**src/rtl/mem_refill_unit_if.sv**
```systemverilog
// mem_refill_unit_if: single-word memory port between the refill unit and
// the backing data memory.
//   mem_req     unit -> mem  beat request (held until mem_ready)
//   mem_we      unit -> mem  1 = write beat, 0 = read beat
//   mem_address unit -> mem  word address of the beat
//   mem_wdata   unit -> mem  write beat data
//   mem_ready   mem -> unit  one-cycle beat completion
//   mem_rdata   mem -> unit  read data, valid while mem_ready is high
interface mem_refill_unit_if #(
  parameter int DATA_WIDTH    = 32,
  parameter int ADDRESS_WIDTH = 30
);
  logic                     mem_req;
  logic                     mem_we;
  logic [ADDRESS_WIDTH-1:0] mem_address;
  logic [DATA_WIDTH-1:0]    mem_wdata;
  logic                     mem_ready;
  logic [DATA_WIDTH-1:0]    mem_rdata;

  modport master (
    output mem_req, mem_we, mem_address, mem_wdata,
    input  mem_ready, mem_rdata
  );

  modport slave (
    input  mem_req, mem_we, mem_address, mem_wdata,
    output mem_ready, mem_rdata
  );
endinterface

```
**src/rtl/mem_refill_unit.sv**
```systemverilog
// mem_refill_unit: refill engine and write-through buffer between the data
// cache and backing memory. Misses fetch 2**BLOCK_SIZE words one beat at a
// time; stores are queued in a circular FIFO and drained before any refill.
// Ports:
//   clk, rst            clock, synchronous active-high reset
//   miss_req/address    block miss request (level) and word address
//   refill_valid/data   one-cycle completion pulse and the fetched block
//   wr_req/address/data write-through store request
//   wbuf_full           buffer holds 2**WBUF_BITS entries
//   stall               pipeline freeze
//   mem                 memory beat port (master side)
module mem_refill_unit #(
  parameter int DATA_WIDTH    = 32,
  parameter int ADDRESS_WIDTH = 30,
  parameter int BLOCK_SIZE    = 1,
  parameter int WBUF_BITS     = 2
) (
  input  logic                                 clk,
  input  logic                                 rst,
  input  logic                                 miss_req,
  input  logic [ADDRESS_WIDTH-1:0]             miss_address,
  output logic                                 refill_valid,
  output logic [DATA_WIDTH*(2**BLOCK_SIZE)-1:0] refill_data,
  input  logic                                 wr_req,
  input  logic [ADDRESS_WIDTH-1:0]             wr_address,
  input  logic [DATA_WIDTH-1:0]                wr_data,
  output logic                                 wbuf_full,
  output logic                                 stall,
  mem_refill_unit_if.master                    mem
);
  localparam int WORDS  = 2**BLOCK_SIZE;
  localparam int DEPTH  = 2**WBUF_BITS;
  localparam int BEAT_W = (BLOCK_SIZE > 0) ? BLOCK_SIZE : 1;
  localparam logic [WBUF_BITS:0]     DEPTH_C    = (WBUF_BITS+1)'(DEPTH);
  localparam logic [BEAT_W-1:0]      LAST_BEAT  = BEAT_W'(WORDS-1);
  localparam logic [ADDRESS_WIDTH-1:0] BLOCK_MASK = ADDRESS_WIDTH'(WORDS-1);

  typedef enum logic [1:0] {
    IDLE  = 2'd0,
    WRITE = 2'd1,
    READ  = 2'd2,
    DONE  = 2'd3
  } state_t;

  state_t                     state_r;
  state_t                     state_next_s;
  logic                       push_s;
  logic                       pop_s;
  logic                       start_read_s;
  logic                       beat_done_s;
  logic                       last_beat_s;
  logic [WBUF_BITS-1:0]       head_r;
  logic [WBUF_BITS-1:0]       tail_r;
  logic [WBUF_BITS:0]         count_r;
  logic [ADDRESS_WIDTH-1:0]   wbuf_addr_r [DEPTH];
  logic [DATA_WIDTH-1:0]      wbuf_data_r [DEPTH];
  logic [BEAT_W-1:0]          beat_r;
  logic                       mem_req_r;
  logic                       mem_we_r;
  logic [ADDRESS_WIDTH-1:0]   mem_address_r;
  logic [DATA_WIDTH-1:0]      mem_wdata_r;
  logic [DATA_WIDTH*WORDS-1:0] refill_data_r;
  logic                       refill_valid_r;
  logic                       wbuf_full_s;

  // Occupancy is sampled at the start of the cycle, so a same-cycle pop
  // never makes room for a push into a full buffer.
  assign push_s      = wr_req && (count_r < DEPTH_C);
  assign wbuf_full_s = (count_r == DEPTH_C);
  assign beat_done_s = mem_req_r && mem.mem_ready;
  assign last_beat_s = (beat_r == LAST_BEAT);

  // State register.
  always_ff @(posedge clk) begin
    if (rst) begin
      state_r <= IDLE;
    end else begin
      state_r <= state_next_s;
    end
  end

  // Next-state logic and FIFO/refill control strobes.
  always_comb begin
    state_next_s = state_r;
    pop_s        = 1'b0;
    start_read_s = 1'b0;
    case (state_r)
      IDLE: begin
        // Pending stores always drain first so a refill never reads stale data;
        // a store arriving alongside the miss also defers the refill.
        if (count_r != {(WBUF_BITS+1){1'b0}}) begin
          pop_s        = 1'b1;
          state_next_s = WRITE;
        end else if (miss_req && !push_s) begin
          start_read_s = 1'b1;
          state_next_s = READ;
        end else begin
          state_next_s = IDLE;
        end
      end
      WRITE: begin
        if (beat_done_s) begin
          state_next_s = IDLE;
        end else begin
          state_next_s = WRITE;
        end
      end
      READ: begin
        if (beat_done_s && last_beat_s) begin
          state_next_s = DONE;
        end else begin
          state_next_s = READ;
        end
      end
      DONE: begin
        state_next_s = IDLE;
      end
      default: begin
        state_next_s = IDLE;
      end
    endcase
  end

  // Write-buffer pointers and occupancy.
  always_ff @(posedge clk) begin
    if (rst) begin
      head_r  <= {WBUF_BITS{1'b0}};
      tail_r  <= {WBUF_BITS{1'b0}};
      count_r <= {(WBUF_BITS+1){1'b0}};
    end else begin
      if (push_s) begin
        tail_r <= tail_r + WBUF_BITS'(1);
      end
      if (pop_s) begin
        head_r <= head_r + WBUF_BITS'(1);
      end
      case ({push_s, pop_s})
        2'b10:   count_r <= count_r + (WBUF_BITS+1)'(1);
        2'b01:   count_r <= count_r - (WBUF_BITS+1)'(1);
        default: count_r <= count_r;
      endcase
    end
  end

  // Write-buffer storage; contents are don't-care until pushed.
  always_ff @(posedge clk) begin
    if (push_s) begin
      wbuf_addr_r[tail_r] <= wr_address;
      wbuf_data_r[tail_r] <= wr_data;
    end
  end

  // Registered memory port, beat sequencing and refill block assembly.
  always_ff @(posedge clk) begin
    if (rst) begin
      mem_req_r      <= 1'b0;
      mem_we_r       <= 1'b0;
      mem_address_r  <= {ADDRESS_WIDTH{1'b0}};
      mem_wdata_r    <= {DATA_WIDTH{1'b0}};
      beat_r         <= {BEAT_W{1'b0}};
      refill_data_r  <= {(DATA_WIDTH*WORDS){1'b0}};
      refill_valid_r <= 1'b0;
    end else begin
      mem_req_r      <= (state_next_s == WRITE) || (state_next_s == READ);
      mem_we_r       <= (state_next_s == WRITE);
      refill_valid_r <= (state_next_s == DONE);
      if (pop_s) begin
        mem_address_r <= wbuf_addr_r[head_r];
        mem_wdata_r   <= wbuf_data_r[head_r];
      end else if (start_read_s) begin
        // Block base has a zero offset, so beat increments never reach the tag.
        mem_address_r <= miss_address & ~BLOCK_MASK;
        beat_r        <= {BEAT_W{1'b0}};
      end else if ((state_r == READ) && beat_done_s && !last_beat_s) begin
        mem_address_r <= mem_address_r + ADDRESS_WIDTH'(1);
        beat_r        <= beat_r + BEAT_W'(1);
      end
      if ((state_r == READ) && beat_done_s) begin
        for (int i = 0; i < WORDS; i++) begin
          if (beat_r == BEAT_W'(i)) begin
            refill_data_r[i*DATA_WIDTH +: DATA_WIDTH] <= mem.mem_rdata;
          end
        end
      end
    end
  end

  assign mem.mem_req     = mem_req_r;
  assign mem.mem_we      = mem_we_r;
  assign mem.mem_address = mem_address_r;
  assign mem.mem_wdata   = mem_wdata_r;
  assign refill_valid    = refill_valid_r;
  assign refill_data     = refill_data_r;
  assign wbuf_full       = wbuf_full_s;
  assign stall           = rst ? 1'b0 : ((miss_req & ~refill_valid_r) | (wr_req & wbuf_full_s));
endmodule

```
**src/flat_wrapper.sv**
```systemverilog
// flat-port wrapper written by rule: the top's interface ports become plain ports
module mem_refill_unit_flat 
#(
  parameter int DATA_WIDTH    = 32,
  parameter int ADDRESS_WIDTH = 30,
  parameter int BLOCK_SIZE    = 1,
  parameter int WBUF_BITS     = 2
)
  (clk, rst, miss_req, miss_address, refill_valid, refill_data, wr_req, wr_address, wr_data, wbuf_full, stall, mem_mem_req, mem_mem_we, mem_mem_address, mem_mem_wdata, mem_mem_ready, mem_mem_rdata);
  mem_refill_unit_if #(.DATA_WIDTH(DATA_WIDTH), .ADDRESS_WIDTH(ADDRESS_WIDTH)) mem_i ();
  input  logic clk;
  input  logic rst;
  input  logic miss_req;
  input  logic [ADDRESS_WIDTH-1:0] miss_address;
  output logic refill_valid;
  output logic [DATA_WIDTH*(2**BLOCK_SIZE)-1:0] refill_data;
  input  logic wr_req;
  input  logic [ADDRESS_WIDTH-1:0] wr_address;
  input  logic [DATA_WIDTH-1:0] wr_data;
  output logic wbuf_full;
  output logic stall;
  output wire logic [$bits(mem_i.mem_req)-1:0] mem_mem_req;
  output wire logic [$bits(mem_i.mem_we)-1:0] mem_mem_we;
  output wire logic [$bits(mem_i.mem_address)-1:0] mem_mem_address;
  output wire logic [$bits(mem_i.mem_wdata)-1:0] mem_mem_wdata;
  input wire logic [$bits(mem_i.mem_ready)-1:0] mem_mem_ready;
  input wire logic [$bits(mem_i.mem_rdata)-1:0] mem_mem_rdata;
  assign mem_mem_req = mem_i.mem_req;
  assign mem_mem_we = mem_i.mem_we;
  assign mem_mem_address = mem_i.mem_address;
  assign mem_mem_wdata = mem_i.mem_wdata;
  assign mem_i.mem_ready = mem_mem_ready;
  assign mem_i.mem_rdata = mem_mem_rdata;
  mem_refill_unit #(.DATA_WIDTH(DATA_WIDTH), .ADDRESS_WIDTH(ADDRESS_WIDTH), .BLOCK_SIZE(BLOCK_SIZE), .WBUF_BITS(WBUF_BITS)) u_core (.clk(clk), .rst(rst), .miss_req(miss_req), .miss_address(miss_address), .refill_valid(refill_valid), .refill_data(refill_data), .wr_req(wr_req), .wr_address(wr_address), .wr_data(wr_data), .wbuf_full(wbuf_full), .stall(stall), .mem(mem_i));
endmodule
```
**config.mk**
```make
export PLATFORM = ihp-sg13g2
export DESIGN_NAME = mem_refill_unit_flat
export DESIGN_NICKNAME = d
export VERILOG_FILES = /design/src/rtl/mem_refill_unit_if.sv /design/src/rtl/mem_refill_unit.sv /design/src/flat_wrapper.sv
export SDC_FILE = /design/constraint.sdc
export NUM_CORES = 1
export LEC_CHECK = 0
export ABC_AREA = 1
export BUFFER_PORTS_ARGS = -buffer_cell sg13g2_buf_4
export CAP_MARGIN = 25
export CORE_ASPECT_RATIO = 1.5
export CORE_MARGIN = 25
export CORE_UTILIZATION = 55
export CTS_CLUSTER_SIZE = 5
export DETAILED_ROUTE_END_ITERATION = 12
export GPL_TIMING_DRIVEN = 0
export PLACE_DENSITY = 0.79
export SLEW_MARGIN = 20
export SYNTH_ARGS = -nofsm -noshare
export SYNTH_HDL_FRONTEND = slang
export SYNTH_SLANG_ARGS = --single-unit
```
**constraint.sdc**
```tcl
create_clock -name clk -period 7.1 [get_ports clk]
set_clock_uncertainty 0.15 [all_clocks]
set_input_delay 0 -clock clk [delete_from_list [all_inputs] [get_ports clk]]
set_output_delay 0 -clock clk [all_outputs]
set_load 0.02 [all_outputs]
```
==> results.toml <==
[synth]
synth_ff_type = "dfrbpq_1"
yosysWarnings = 1
synthTopCellsByCount = "dfrbpq_1, o21ai_1, a21oi_1"
avgSynthCellArea_sq_um = 16.2
synth.distinct_cells = 25
seq_area_frac_synth = 0.582
synth_top_area_frac = 0.582
ys_seq_elements = 389
syn_inst = 2019
yosys.area.top_type = "dfrbpq_1"
synthTopCellsByArea = "dfrbpq_1, o21ai_1, a21oi_1"
synthesis.area_sq_um = 32700
yosysMostFrequentCell = "dfrbpq_1"

[route]
vias = 18100
wl_per_cell_um = 30.5
wl_metal2_um = 47200
vias_per_cell = 5.98
drtIter0Drc = 1569
ant_nets = 0
firstDrtPassIters = 5
totalWireLength_um = 92200
metal4_length_um = 9620
drcViolationCount = 0
wl_metal3_um = 35200

[power_and_ir_drop]
p_switching_mw = 2.21
p_int_mw = 6.60
seq_power_share = 0.467
ir_drop_mv = 3.29
clockPowerShare = 0.314
power_frac_comb = 0.219
p_leak_nw = 1170
p_per_area_nw_per_um2 = 189
p_sw_frac = 0.251
power_mw = 8.82

[global_routing]
first_global_vias = 17900
grt_usage = 0.138
grt_max_degree = 17
grt_antenna_before_repair = 0
grt_first_pass_wirelength_um = 137000
grt.overflow.total = 0

[run_status]
violations = "fanout limit"
status = "finished with violations"

[timing]
fmax_ghz = 0.297
drv_slew = 0
hold_viol = 0
layout_min_cycle_time_ps = 3370
drv_fanout = 1
whs_ps = 109
setup_tns_ps = 0
tightest_slew_ps = 366
setup_viol = 0
rsz0062_at_grt = "false"
fin_crit_sh = 0.474
slew-limit-headroom = 0.854
setup_slack_ps = 3730

[finish]
fin_cells = 3029
fin_area_sq_um = 46800
fin_util = 0.798
synthToLayoutAreaGrowth_pct = 42.9
design.final.nets = 3157
layout-drive-gt1-share = 0.121
antennaDiodeCount = 0

[clock_network]
cts_setup_buffers = 0
cts.sinks = 389
clk_latency_ps = 310
cts-buffers-inserted = 95
cts_hold_buf = 126
post_cts_resized = 0
cts_buffer_depth = 3
clk_pin_slew_worst_paths_ps = 20
tritoncts = "built"
cts.htree.levels = 4
cts-root-buf = "buf_16"

[die]
fp.coreArea_sq_um = 58600
fp.dieArea_sq_um = 86900
die_w_um = 249
tap_cells = 0
initial_utilization = 0.559
pin_count = 260
rows = 78
fp.dieH_um = 349

[setup_path]
crit_required_ps = 7130
cp_common_cell = "nor3_2"
ff2ff_setup_slack_ps = 3730
slowest_delay_ps = 300
path_class = "reg -> reg"
path_max_fanout = 5
cp_top_family = "simple AND/OR/NAND/NOR gates"
crit_chain = "nand2_2, nor3_2, nand4_1, nor3_2, nand4_1, nor3_2, nand4_1, nor3_2, nand4_1, nor3_2, nand3_1, nand2b_1, nand2_1, nand3b_1, nand2_1, nand3_1, a21oi_1"
crit_buf_inv = 0
critPathCaptureType = "flip-flop"
worstSetupStartpointType = "flip-flop"
cpMaxStageDelayCell = "nand4_1"
worstPathArrival_ps = 3400

[placed_design]
gp_congestion = 0.559
dp_slack_ps = 3880
dp_cells = 2805
io_buffers = 257
dpl_cell_area_sq_um = 40300
dpl.hpwl_um = 69500

[min_path]
hp-class = "in -> reg"

[flow_run]
max-cap-violations = 0
[metal layers]
| layer | share of wire | vias to the layer above | GRT usage |
|---|---|---|---|
| Metal3 | 0.38 | 983 | 0.187 |
| Metal5 | 0.0014 | - | 0 |
| Metal2 | 0.51 | 8439 | 0.361 |
| Metal4 | 0.10 | 23 | 0.0240 |
| Metal1 | - | 8680 | - |
[area by class of cell]
cell class,instances,area (sq um)
Sequential cell,389,19100
Fill cell,2185,11800
Multi-Input combinational cell,1258,11400
Timing Repair Buffer,524,6810
Clock buffer,97,4400
Tie cell,389,2820
Inverter,224,1220
Buffer,147,1070
Clock inverter,1,5.44
[cell usage in the layout, fill, tap and decap left out]
cell           synthesis  final
a221oi_1               7      7
nor3_2                 6      6
a21oi_1              278    278
xor2_1                 1      1
mux2_1                42     42
tiehi                  1    389
a22oi_1               46     46
buf_16                 0     97
a21o_1                 4      4
nand3b_1               2      2
nand4_1                4      4
nand2b_1              90     90
dlygate4sd3_1          0    126
buf_4                  1    258
dfrbpq_1             389    389
nand3_1               57     57
nor2_1                91     91
xnor2_1                5      5
inv_1                224    225
buf_1                146    287
a21oi_2                1      1
o21ai_1              342    342
nor2b_1                2      2
nand2_2                4      4
nand2_1              263    263
and2_1                 2      2
nor3_1                11     11
[cells by family (layout without fill, tap and decap cells)]
kind of cell,after synthesis,after routing,synth area share
compound gates,678,678,0.192
simple gates,532,532,0.130
flops,389,389,0.582
buf+inv,371,993,0.0700
mux,42,42,0.0233
xor+xnor,6,6,0.00266
other cells,1,389,0.000222
[sequential cells by signal (all words and copies together), names as in the netlist, 3 cells and up, named ones only]
register and flops:
u_core.count_r 3, u_core.mem.mem_address 30, u_core.mem.mem_wdata 32, u_core.refill_data 64, u_core.wbuf_addr_r 120, u_core.wbuf_data_r 128
[power groups by stage]
stage	Sequential, mW	Clock [mW]	Combinational [mW]
after floorplan	4.12	0	1.02
after global placement	4.10	0	1.66
after detailed placement	4.12	0	1.83
after CTS	4.11	2.76	1.91
after global routing	4.16	2.85	2.12
final	4.12	2.77	1.93
[worst reg2reg max path: stages (launching register included)]
cell      delay [ps]
dfrbpq_1         230
nand2_2          110
nor3_2           110
nand4_1          200
nor3_2           200
nand4_1          290
nor3_2           130
nand4_1          220
nor3_2           260
nand4_1          300
nor3_2           200
nand3_1          210
nand2b_1         170
nand2_1           70
nand3b_1         120
nand2_1           80
nand3_1           80
a21oi_1           90
[final timing paths]
path                                                start                          to  cells past startpoint
worst min-delay path                       wr_address[21]   u_core.wbuf_addr_r[3][21]                      4
worst min register to register  u_core.wbuf_addr_r[1][12]   u_core.wbuf_addr_r[1][12]                      2
worst max register to register  u_core.mem.mem_address[1]  u_core.mem.mem_address[27]                     17
worst max-delay path            u_core.mem.mem_address[1]  u_core.mem.mem_address[27]                     17
(Power assumes the default switching activity.)
